$ cat src/rtl/bus_slave_responder.sv
// rtl/bus_slave_responder.sv - shared-bus slave responder with wait states and a local register file
module bus_slave_responder #(
  parameter int                ADDR_W   = 4,
  parameter int                DATA_W   = 32,
  parameter int                WAIT_CYC = 2,
  parameter logic [DATA_W-1:0] ID_VAL   = 32'h0000_5A01
) (
  input  logic              clk,
  input  logic              rst_n,
  input  logic              sel,
  input  logic              valid,
  input  logic              we,
  input  logic [ADDR_W-1:0] addr,
  input  logic [DATA_W-1:0] wdata,
  output logic              ack,
  output logic              err,
  output logic [DATA_W-1:0] rdata,
  output logic              busy
);

  localparam int         DEPTH   = 2 ** ADDR_W;
  localparam logic [3:0] LP_WAIT = 4'(WAIT_CYC);

  typedef enum logic [1:0] {
    S_IDLE = 2'd0,
    S_WAIT = 2'd1,
    S_ACK  = 2'd2,
    S_DONE = 2'd3
  } state_t;

  state_t              r_state;
  state_t              w_next;
  logic [3:0]          r_cnt;
  logic                r_we;
  logic [ADDR_W-1:0]   r_addr;
  logic [DATA_W-1:0]   r_wdata;
  logic [DATA_W-1:0]   r_mem [DEPTH];
  logic                r_ack;
  logic                r_err;
  logic [DATA_W-1:0]   r_rdata;
  logic                w_busy;

  logic                w_start;
  logic                w_commit;
  logic                w_cmd_we;
  logic [ADDR_W-1:0]   w_cmd_addr;
  logic [DATA_W-1:0]   w_cmd_wdata;
  logic                w_cmd_is_id;

  // A command is accepted only from IDLE and only when this slave is selected.
  assign w_start  = (r_state == S_IDLE) && sel && valid;

  // The commit happens on the edge that enters ACK, from either IDLE or WAIT.
  assign w_commit = (r_state != S_ACK) && (w_next == S_ACK);

  // With zero wait states the commit coincides with capture, so use the live bus.
  assign w_cmd_we    = (r_state == S_IDLE) ? we    : r_we;
  assign w_cmd_addr  = (r_state == S_IDLE) ? addr  : r_addr;
  assign w_cmd_wdata = (r_state == S_IDLE) ? wdata : r_wdata;
  assign w_cmd_is_id = (w_cmd_addr == '0);

  // State register.
  always_ff @(posedge clk or negedge rst_n) begin
    if (!rst_n) begin
      r_state <= S_IDLE;
    end else begin
      r_state <= w_next;
    end
  end

  // Next-state logic; DONE waits for the master to withdraw so a held valid is serviced once.
  always_comb begin
    w_next = r_state;
    case (r_state)
      S_IDLE: begin
        if (w_start) begin
          w_next = (LP_WAIT == 4'd0) ? S_ACK : S_WAIT;
        end
      end
      S_WAIT: begin
        if (r_cnt <= 4'd1) begin
          w_next = S_ACK;
        end
      end
      S_ACK:  w_next = S_DONE;
      S_DONE: begin
        if (!valid || !sel) begin
          w_next = S_IDLE;
        end
      end
      default: w_next = S_IDLE;
    endcase
  end

  // Output decode from state.
  always_comb begin
    w_busy = 1'b0;
    if (r_state != S_IDLE) begin
      w_busy = 1'b1;
    end
  end

  // Command capture and wait-state countdown; later bus changes are ignored.
  always_ff @(posedge clk or negedge rst_n) begin
    if (!rst_n) begin
      r_cnt   <= 4'd0;
      r_we    <= 1'b0;
      r_addr  <= '0;
      r_wdata <= '0;
    end else if (w_start) begin
      r_cnt   <= LP_WAIT;
      r_we    <= we;
      r_addr  <= addr;
      r_wdata <= wdata;
    end else if (r_state == S_WAIT) begin
      r_cnt <= r_cnt - 4'd1;
    end
  end

  // Register file; word 0 is the read-only ID and is never written.
  always_ff @(posedge clk or negedge rst_n) begin
    if (!rst_n) begin
      for (int i = 0; i < DEPTH; i++) begin
        r_mem[i] <= '0;
      end
    end else if (w_commit && w_cmd_we && !w_cmd_is_id) begin
      r_mem[w_cmd_addr] <= w_cmd_wdata;
    end
  end

  // Response registers: one-cycle ack, err on ID writes, read data held after ack.
  always_ff @(posedge clk or negedge rst_n) begin
    if (!rst_n) begin
      r_ack   <= 1'b0;
      r_err   <= 1'b0;
      r_rdata <= '0;
    end else begin
      r_ack <= w_commit;
      r_err <= w_commit && w_cmd_we && w_cmd_is_id;
      if (w_commit && !w_cmd_we) begin
        r_rdata <= w_cmd_is_id ? ID_VAL : r_mem[w_cmd_addr];
      end
    end
  end

  assign ack   = r_ack;
  assign err   = r_err;
  assign rdata = r_rdata;
  assign busy  = w_busy;

endmodule
$ cat config.mk
export PLATFORM = asap7
export DESIGN_NAME = bus_slave_responder
export DESIGN_NICKNAME = d
export VERILOG_FILES = /design/src/rtl/bus_slave_responder.sv
export SDC_FILE = /design/constraint.sdc
export NUM_CORES = 1
export LEC_CHECK = 0
export BUFFER_PORTS_ARGS = -buffer_cell BUFx3_ASAP7_75t_R
export CAP_MARGIN = 10
export CORE_MARGIN = 1.5
export CORE_UTILIZATION = 35
export CORNER = TC
export CTS_BUF_LIST = BUFx8_ASAP7_75t_R BUFx16f_ASAP7_75t_R
export CTS_CLUSTER_SIZE = 14
export DETAILED_ROUTE_END_ITERATION = 7
export MAX_ROUTING_LAYER = M5
export PLACE_DENSITY = 0.59
export SLEW_MARGIN = 20
export SYNTH_ARGS = -nofsm -noshare
export SYNTH_HDL_FRONTEND = slang
export SYNTH_SLANG_ARGS = --single-unit
$ cat constraint.sdc
# times in ps, capacitances in fF
create_clock -name clk -period 600 [get_ports clk]
set_input_delay 30 -clock clk [delete_from_list [all_inputs] [get_ports clk]]
set_output_delay 30 -clock clk [all_outputs]
set_load 2 [all_outputs]
==> impl_metrics.env, run 1 <==
export IMPL_p_comb_share_pct=44.0
export IMPL_vias=26449
export IMPL_internal_power_uw=3060
export IMPL_whs_ps=7.30
export IMPL_grt_pass1_wl_mm=14.3
export IMPL_synth_ff_type="DFFASRHQNx1"
export IMPL_yosysSeqAreaShare_pct=52.9
export IMPL_clk_latency_ps=98
export IMPL_yosysTopAreaCell="DFFASRHQNx1"
export IMPL_ys_types=32
export IMPL_clockBufferDepth=3
export IMPL_clockPowerShare_pct=17.9
export IMPL_dpl_instance_area_sq_um=423
export IMPL_vias_per_cell=7.81
export IMPL_area_growth_pct=12.4
export IMPL_ys_warn_count=1
export IMPL_drc_errors=0
export IMPL_grt_pass1_vias=23249
export IMPL_first_pass_iters=5
export IMPL_grt_util_all_layers_pct=10.9
export IMPL_grt_start_max_net_pins=137
export IMPL_core_sq_um=1130
export IMPL_required_ps=686
export IMPL_switching_share_pct=37.7
export IMPL_worstMarginPinSlew_ps=242
export IMPL_ys_ff_latch=557
export IMPL_path_class="reg2reg"
export IMPL_multi_input_area_sq_um=164
export IMPL_setup_tns_ps=0
export IMPL_cap_violations=0
export IMPL_fin_crit_ps=470
export IMPL_finalInstanceArea_sq_um=449
export IMPL_wl_per_cell_um=2.84
export IMPL_routed_wl_mm=9.63
export IMPL_fin_skew_ps=10.5
export IMPL_initial_core_util_pct=35.3
export IMPL_placedCellCount=3185
export IMPL_synth_most_common_cell="OA21x2"
export IMPL_synth_area_leaders="DFFASRHQNx1 (53%), OA21x2 (15%), NAND2x1 (11%)"
export IMPL_p_switching_uw=1850
export IMPL_syn_area_sq_um=399
export IMPL_antenna_left=0
export IMPL_n_antenna_cell=0
export IMPL_synth_top_area_share_pct=52.9
export IMPL_cts_setup_buffers=0
export IMPL_fin_crit_sh_pct=78.3
export IMPL_max_freq_mhz=2130
export IMPL_clkTransAtPathRegs_ps=13
export IMPL_hpwl_mm=5.39
export IMPL_crit_path_end_kind="flip-flop"
export IMPL_fin_cells=3387
export IMPL_drv_slew=0
export IMPL_hold_start="wdata[3]"
export IMPL_rows=124
export IMPL_drive_gt1_share_pct=33.1
export IMPL_rsz0062_at_grt="false"
export IMPL_die_h_um=36.8
export IMPL_htreeDepth=2
export IMPL_startpoint_type="flip-flop"
export IMPL_reg2reg_from="r_state[0]"
export IMPL_critPathLaunch="r_state[0]"
export IMPL_numPortBuffers=75
export IMPL_p_leak_uw=0.333
export IMPL_finalHoldViolCount=0
export IMPL_io_pins=76
export IMPL_cts_buffers=45
export IMPL_synth_cells=2412
export IMPL_worstHoldPathType="in2reg"
export IMPL_seq_area_sq_um=211
export IMPL_cp_max_fo=58
export IMPL_grt_use_m2_pct=21.9
export IMPL_arrival_ps=555
export IMPL_fin_util_pct=39.7
export IMPL_cts_root_buf="BUFx8"
export IMPL_p_per_area_nw_per_um2=10900
export IMPL_synthArstFlopShare_pct=100
export IMPL_synthTopCellsByCount="OA21x2 (571), DFFASRHQNx1 (557), NAND2x1 (491), OAI22x1 (162), BUFx2 (97)"
export IMPL_final_nets=3118
export IMPL_grt_ovfl_total=0
export IMPL_drtIter0Drc=524
export IMPL_grt_use_m3_pct=16.5
export IMPL_max_slew_margin_pct=24.4
export IMPL_grt_use_m4_pct=1.50
export IMPL_cts_tree="built"
export IMPL_status="completed"
export IMPL_die_x_um=36.8
export IMPL_ir_worst_vdd_mv=4.38
export IMPL_gp_congestion=0.606
export IMPL_dieArea_sq_um=1350
export IMPL_fillCellCount=5348
export IMPL_setup_viol=0
export IMPL_clock_sinks=557
export IMPL_pwr_share_seq_pct=38.1
export IMPL_synth_avg_cell_area_sq_um=0.166
export IMPL_grt_busiest_layer="M2"
cells by family (layout without fill, tap and decap cells):
group | after synthesis | count (layout) | synth area share, %
flops | 557 | 557 | 52.9
compound gates | 914 | 914 | 26.1
simple gates | 668 | 668 | 14.8
xor+xnor | 1 | 1 | 0.0402
buf+inv | 271 | 379 | 6.10
other cells | 1 | 557 | 0.0110
repair_timing:
item / 4_1_cts / 5_1_grt
hold endpoints to repair: 177 / 0
hold buffers: 155 / 0
endpoints found under the setup margin: 0 / 0
state kept, by name, summed over array words and instances (netlist names), 2 cells and up:
signal / flops
r_wdata: 32
r_cnt: 4
r_addr: 4
r_mem: 480
rdata: 32
r_state: 2
per-stage QoR:
step           total power, uW  setup slack, ps
2_1_floorplan             3690              263
3_3_place_gp              3980              152
3_5_place_dp              3980              150
4_1_cts                   4910              141
5_1_grt                   5070              123
6_report                  4910              130
layout make-up:
cell class / count / area share [%]
Sequential cell: 557 / 47.1
Multi-Input combinational cell: 1583 / 36.5
Timing Repair Buffer: 287 / 5.47
Tie cell: 557 / 5.43
Clock buffer: 45 / 3.05
Tap cell: 311 / 2.02
Inverter: 46 / 0.455
Clock inverter: 1 / 0.0130
layer usage:
layer / vias to the layer above / routed length, um
M7: - / 0
M6: 0 / 0
M5: 0 / 136
M4: 114 / 805
M3: 1422 / 4600
M2: 15838 / 4080
M1: 9075 / -
power groups by stage:
stage               combinational (uW)  clock (uW)  sequential [uW]
global route                      2260         917             1890
floorplan                         1840           0             1850
detailed placement                2090           0             1890
finish                            2160         877             1870
CTS                               2160         886             1870
global placement                  2090           0             1890
path summary, 6_finish.rpt:
path | end | slack, ps | cells past startpoint
min in group asynchronous | r_wdata[30] | 8 | 5
min | r_wdata[3] | 7 | 5
max in group asynchronous | r_mem[405] | 445 | 6
max | rdata[19] | 130 | 9
max reg2reg | rdata[19] | 130 | 9
min reg2reg | rdata[12] | 58 | 1
layout by cell type (no fill, tap or decap), types with 15 or more instances in the layout:
| master | instances |
|---|---|
| INVx1 | 45 |
| TIEHIx1 | 557 |
| NOR2x1 | 94 |
| OA22x2 | 21 |
| AO21x1 | 80 |
| OA21x2 | 571 |
| OAI22x1 | 162 |
| BUFx6f | 15 |
| BUFx3 | 113 |
| OA222x2 | 35 |
| OR3x1 | 26 |
| NAND2x1 | 491 |
| BUFx2 | 154 |
| AO22x2 | 27 |
| BUFx16f | 40 |
| OR4x1 | 27 |
| DFFASRHQNx1 | 557 |
critical path: stages, from the launching register on:
cell	delay, ps
DFFASRHQNx1	77
AND2x4	37
INVx3	23
OR3x1	29
AND2x4	42
BUFx6f	50
OA222x2	69
NOR2x1	11
OR4x1	39
AO22x2	26
Note: power is estimated with default switching activity, not from simulation.
==> run 2, diff against run 1 <==
--- a/config.mk
+++ b/config.mk
@@ -5,6 +5,7 @@
 export SDC_FILE = /design/constraint.sdc
 export NUM_CORES = 1
 export LEC_CHECK = 0
+export ABC_AREA = 1
 export BUFFER_PORTS_ARGS = -buffer_cell BUFx3_ASAP7_75t_R
 export CAP_MARGIN = 10
 export CORE_MARGIN = 1.5
==> constraint.sdc (replaced) <==
# times in ps, capacitances in fF
create_clock -name clk -period 480 [get_ports clk]
set_input_delay 24 -clock clk [delete_from_list [all_inputs] [get_ports clk]]
set_output_delay 24 -clock clk [all_outputs]
set_load 2 [all_outputs]
==> run 2 against run 1 <==
  * The flow now finishes with violations (negative setup slack)
  * Critical path depth unchanged
  * Clock-buffer cell count unchanged
  * Die area is 21% higher
  * Non-clock buffer count is 106 higher
  * Maximum frequency fell by 3.7%
  * First-iteration DRC count is 20% higher
  * Setup slack worse by 140 ps
  * Largest cell class is now multi-input gates
  * Highest routed layer unchanged
==> impl_metrics.env, run 2 <==
export IMPL_core_sq_um=1380
export IMPL_layout_common_cells="OAI21x1 (1027), DFFASRHQNx1 (557), TIEHIx1 (557), NAND2x1 (482), INVx1 (425)"
export IMPL_regMostFlops="r_mem"
export IMPL_crit_path_end_kind="flip-flop"
export IMPL_setup_viol=10
export IMPL_synthArstFlopShare_pct=100
export IMPL_vias_per_cell=7.49
export IMPL_synth_cells=3514
export IMPL_largest_reg_flops=480
export IMPL_max_freq_mhz=2050
export IMPL_hold_start="wdata[13]"
export IMPL_drive_gt1_share_pct=11.5
export IMPL_synth_avg_cell_area_sq_um=0.139
export IMPL_fin_crit_ps=488
export IMPL_required_ps=554
export IMPL_r2r_cells=9
export IMPL_fin_skew_ps=11.5
export IMPL_cts_root_buf="BUFx8"
export IMPL_r2r_setup_slack_ps=-8
export IMPL_ys_types=25
export IMPL_clkTransAtPathRegs_ps=14
export IMPL_max_slew_margin_pct=17.6
export IMPL_cts_tree="built"
export IMPL_r2r_end="r_mem[274]"
export IMPL_final_nets=4217
export IMPL_n_antenna_cell=0
export IMPL_grt_pass1_vias=29744
export IMPL_cp_max_fo=44
export IMPL_finalHoldViolCount=0
export IMPL_power_uw=7460
export IMPL_synth_area_leaders="DFFASRHQNx1 (43%), OAI21x1 (25%), NAND2x1 (8.6%)"
export IMPL_initial_core_util_pct=35.4
export IMPL_fin_cells=4521
export IMPL_ys_warn_count=1
export IMPL_grt_pass1_wl_mm=18.0
export IMPL_violations="negative setup slack"
export IMPL_cts_buffers=45
export IMPL_synth_top_area_share_pct=43.2
export IMPL_numPortBuffers=75
export IMPL_clock_sinks=557
export IMPL_worstHoldPathType="in2reg"
export IMPL_grt_util_all_layers_pct=11.5
export IMPL_fin_crit_sh_pct=102
export IMPL_drtIter0Drc=628
export IMPL_cap_violations=0
export IMPL_gp_congestion=0.607
export IMPL_path_class="reg2reg"
export IMPL_setup_ws_ps=-7.58
export IMPL_wl_per_cell_um=2.64
export IMPL_antenna_left=0
export IMPL_area_growth_pct=11.8
export IMPL_placedCellCount=4282
export IMPL_routed_wl_mm=12.0
export IMPL_syn_area_sq_um=489
export IMPL_layout_commonest_cell="OAI21x1"
export IMPL_status="complete, but fails checks"
export IMPL_p_per_area_nw_per_um2=13600
export IMPL_fillCellCount=6683
export IMPL_reg2reg_from="r_state[1]"
export IMPL_ys_ff_latch=557
export IMPL_synthTopCellsByCount="OAI21x1 (1027), DFFASRHQNx1 (557), NAND2x1 (482), INVx1 (426), AOI21x1 (264)"
export IMPL_grt_ovfl_total=0
export IMPL_worstMarginPinSlew_ps=264
export IMPL_die_x_um=40.4
export IMPL_htreeDepth=2
export IMPL_io_pins=76
export IMPL_die_h_um=40.4
export IMPL_rows=137
export IMPL_clk_latency_ps=104
export IMPL_drv_slew=0
export IMPL_arrival_ps=561
export IMPL_clockBufferDepth=3
export IMPL_dieArea_sq_um=1630
export IMPL_yosysSeqAreaShare_pct=43.2
export IMPL_hold_end="r_wdata[13]"
export IMPL_synth_most_common_cell="OAI21x1"
export IMPL_first_pass_iters=4
export IMPL_vias=33877
export IMPL_grt_start_max_net_pins=111
export IMPL_p_leak_uw=0.405
export IMPL_whs_path_depth=6
export IMPL_fin_util_pct=39.6
export IMPL_rsz0062_at_grt="false"
export IMPL_yosysTopAreaCell="DFFASRHQNx1"
export IMPL_hpwl_mm=7.25
export IMPL_dp_slack_ps=34.6
export IMPL_startpoint_type="flip-flop"
export IMPL_drc_errors=0
export IMPL_synth_ff_type="DFFASRHQNx1"
export IMPL_ir_worst_vdd_mv=12.0
-- run 2: cell count changes after synthesis, moves of 27 or more --
| cell | previous run | this run |
|---|---|---|
| AO21x1 | 80 | 216 |
| OA21x2 | 571 | 2 |
| AO22x2 | 27 | 0 |
| INVx1 | 45 | 426 |
| OA222x2 | 35 | 0 |
| OAI21x1 | 0 | 1027 |
| AOI21x1 | 2 | 264 |
| BUFx2 | 97 | 247 |
| OAI22x1 | 162 | 0 |
| NOR2x1 | 94 | 154 |
-- run 2: routing by layer --
layer / global-route usage, % / routed length, um / up-vias
M4: 1.51 / 1050 / 153
M5: 1.14 / 188 / 0
M3: 17.8 / 5820 / 1775
M2: 22.5 / 4900 / 19883
M7: - / 0 / -
M6: - / 0 / 0
M1: - / - / 12066
-- run 2: logic make-up after synthesis --
logic type             share of synthesized area (%)
and+or+nand+nor                                 12.6
AOI/OAI and AO/OA                               34.7
other                                        0.00895
buffers and inverters                           9.54
DFF                                             43.2
-- run 2: layout make-up --
type                            count  area (sq um)  area share, %
Multi-Input combinational cell   2188           231           42.3
Clock inverter                      4         0.787          0.144
Timing Repair Buffer              393          36.4           6.65
Tap cell                          343          10.0           1.83
Sequential cell                   557           211           38.6
Clock buffer                       45          13.7           2.51
Inverter                          434          19.2           3.51
Tie cell                          557          24.4           4.46
-- run 2: how the worst max path moves through the flow --
stage,startpoint,to,slack (ps),cells past startpoint
CTS,r_state[1],r_mem[283],29,9
global placement,r_state[1],r_mem[274],42,9
detailed placement,r_state[1],rdata[28],35,10
finish,r_state[1],r_mem[274],-8,9
global route,r_state[1],r_mem[272],4,9
floorplan,r_state[1],r_mem[11],126,10
-- run 2: through the flow --
step,TNS (ps),hold slack [ps],cell area [sq um]
finish,-44.3,9.95,547
global route,0,0.873,547
CTS,0,0.00230,546
detailed placement,0,31.2,518
global placement,0,30.9,518
floorplan,0,2.84,513
-- run 2: critical path: stages, from the launching register on --
cell and delay [ps]:
DFFASRHQNx1 86, NAND2x2 43, NOR2x1 20, AOI21x1 45, NOR2x2 34, BUFx10 38
NAND2x2 37, BUFx6f 47, NAND2x1 24, OAI21x1 12
-- run 2: repair_timing --
item,CTS,global route
hold buffers,186,0
setup buffers,0,2
gates resized for setup,0,0
endpoints found under the setup margin,0,15
hold endpoints to repair,636,0
-- run 2: power breakdown --
| part | switching, uW | total [uW] | internal, uW |
|---|---|---|---|
| clock network | 524 | 1140 | 613 |
| registers | 193 | 2040 | 1850 |
| logic | 3050 | 4280 | 1230 |
| total | 3770 | 7460 | 3690 |
==> run 3, diff against run 2 <==
--- a/config.mk
+++ b/config.mk
@@ -15,7 +15,7 @@
 export CTS_CLUSTER_SIZE = 14
 export DETAILED_ROUTE_END_ITERATION = 7
 export MAX_ROUTING_LAYER = M5
-export PLACE_DENSITY = 0.59
+export PLACE_DENSITY = 0.61
 export SLEW_MARGIN = 20
 export SYNTH_ARGS = -nofsm -noshare
 export SYNTH_HDL_FRONTEND = slang
==> constraint.sdc (replaced) <==
# times in ps, capacitances in fF
create_clock -name clk -period 440 [get_ports clk]
set_input_delay 22 -clock clk [delete_from_list [all_inputs] [get_ports clk]]
set_output_delay 22 -clock clk [all_outputs]
set_load 2 [all_outputs]
==> run 3 against run 2 <==
  * The run now ends clean
  * Cell area rose by 0.64%
  * Clock-buffer cell count unchanged
  * Maximum frequency increased by 11%
  * First-iteration DRC count grew 5.9%
  * Die area is the same
  * Routed wire length is 1.2% higher
  * Critical path depth is 1 higher
==> impl_metrics.env, run 3 (synthesis gave the netlist of run 2 again) <==
export IMPL_path_class="reg2reg"
export IMPL_clockBufferDepth=3
export IMPL_layout_commonest_cell="OAI21x1"
export IMPL_pwr_share_seq_pct=27.2
export IMPL_worstHoldPathType="in2reg"
export IMPL_largest_reg_flops=480
export IMPL_wl_per_cell_um=2.65
export IMPL_vias=34060
export IMPL_p_per_area_nw_per_um2=14900
export IMPL_dieArea_sq_um=1630
export IMPL_die_h_um=40.4
export IMPL_area_growth_pct=12.5
export IMPL_final_nets=4255
export IMPL_wl_m3_mm=6.05
export IMPL_required_ps=512
export IMPL_p_switching_uw=4120
export IMPL_startpoint_type="flip-flop"
export IMPL_p_comb_share_pct=57.7
export IMPL_layout_common_cells="OAI21x1 (1027), DFFASRHQNx1 (557), TIEHIx1 (557), NAND2x1 (482), INVx1 (425)"
export IMPL_finalHoldViolCount=0
export IMPL_cts_buffers=45
export IMPL_worstMarginPinSlew_ps=292
export IMPL_ir_worst_vdd_mv=9.46
export IMPL_die_x_um=40.4
export IMPL_p_leak_uw=0.412
export IMPL_clock_sinks=557
export IMPL_cp_max_fo=71
export IMPL_setup_viol=0
export IMPL_antenna_left=0
export IMPL_cpPeakStageDelay_ps=69
export IMPL_grt_ovfl_total=0
export IMPL_m2_length_mm=4.76
export IMPL_grt_util_all_layers_pct=11.6
export IMPL_switching_share_pct=50.4
export IMPL_grt_pass1_vias=30187
export IMPL_cts_resized=0
export IMPL_routed_wl_mm=12.1
export IMPL_fin_crit_sh_pct=99.8
export IMPL_first_pass_iters=4
export IMPL_grt_start_max_net_pins=94
export IMPL_vias_per_cell=7.47
export IMPL_status="completed"
export IMPL_io_pins=76
export IMPL_fin_crit_ps=439
export IMPL_fillCellCount=6761
export IMPL_path_cells="BUFx3 > AND2x4 > AOI21x1 > INVx6 > BUFx10 > AOI21x1 > OAI21x1 > NAND2x1 > NOR2x1 > OAI21x1"
export IMPL_wl_m4_mm=1.13
export IMPL_n_antenna_cell=0
export IMPL_fin_skew_ps=13.8
export IMPL_grt_pass1_wl_mm=18.3
export IMPL_rows=137
export IMPL_seq_area_sq_um=211
export IMPL_cts_tree="built"
export IMPL_cap_violations=0
export IMPL_power_uw=8190
export IMPL_hpwl_mm=7.55
export IMPL_setup_tns_ps=0
export IMPL_max_freq_mhz=2280
export IMPL_arrival_ps=511
export IMPL_drc_errors=0
export IMPL_multi_input_area_sq_um=231
export IMPL_finalInstanceArea_sq_um=550
export IMPL_numPortBuffers=75
export IMPL_core_sq_um=1380
export IMPL_initial_core_util_pct=35.4
export IMPL_drive_gt1_share_pct=12.3
export IMPL_cts_root_buf="BUFx8"
export IMPL_drtIter0Drc=665
export IMPL_dpl_instance_area_sq_um=522
export IMPL_whs_ps=9.35
export IMPL_clk_latency_ps=105
export IMPL_drv_slew=0
export IMPL_clockPowerShare_pct=15.2
export IMPL_clkTransAtPathRegs_ps=14
export IMPL_crit_path_end_kind="flip-flop"
export IMPL_regMostFlops="r_mem"
export IMPL_crit_slowest_cell="DFFASRHQNx1"
export IMPL_fin_util_pct=39.9
export IMPL_gp_congestion=0.604
export IMPL_rsz0062_at_grt="false"
export IMPL_htreeDepth=2
export IMPL_max_slew_margin_pct=8.63
export IMPL_internal_power_uw=4060
-- run 3: cell type report --
type / count / share of cell area (%)
clock buffers: 45 / 2.49
clock inverters: 4 / 0.143
repair buffers: 431 / 7.25
multi-input cells: 2188 / 42.0
well taps: 343 / 1.82
inverters: 434 / 3.49
flip-flops and latches: 557 / 38.4
tie cells: 557 / 4.43
-- run 3: power groups by stage --
| stage | clock (uW) | combinational (uW) | sequential, uW |
|---|---|---|---|
| 2_1_floorplan | 0 | 3930 | 2230 |
| 3_3_place_gp | 0 | 4620 | 2250 |
| 3_5_place_dp | 0 | 4640 | 2250 |
| 4_1_cts | 1260 | 4730 | 2220 |
| 5_1_grt | 1300 | 4950 | 2250 |
| 6_report | 1240 | 4720 | 2220 |
-- run 3: path summary, 6_finish.rpt --
path / start / end / slack (ps) / depth (start not counted)
hold reg to reg: r_cnt[2] / r_cnt[2] / 61 / 1
max in group asynchronous: rst_n / r_mem[234] / 222 / 6
hold / removal: wdata[30] / r_wdata[30] / 9 / 6
setup reg to reg: r_state[0] / rdata[24] / 0.7 / 10
setup / recovery: r_state[0] / rdata[24] / 0.7 / 10
min in group asynchronous: rst_n / r_mem[398] / 20 / 5
-- run 3: routing by layer --
metal / track usage (%) / vias up / part of all wire [%]
M1: - / 12142 / -
M5: 0.896 / 0 / 1.3
M2: 22.3 / 19933 / 39
M3: 18.4 / 1841 / 50
M7: - / - / 0
M6: - / 0 / 0
M4: 1.85 / 144 / 9.3
-- run 3: what timing repair did --
| item | CTS | global route |
|---|---|---|
| hold buffers | 190 | 0 |
| setup buffers | 0 | 1 |
| endpoints found under the setup margin | 0 | 11 |
| endpoints found under the hold margin | 944 | 0 |
-- run 3: worst max-delay path, delay by kind of cell, from the launching register on --
kind            cells  cell delay (ps)
buf+inv             3               94
compound gates      4              110
flops               1               69
simple gates        3               61
-- run 3: stage by stage --
stage | cells | setup WS (ps)
final | 4559 | 0.705
after global routing | 4559 | 1.61
after CTS | 4558 | 8.14
after detailed placement | 4319 | 18.1
after global placement | 4319 | 20.6
after floorplan | 4070 | 85.6
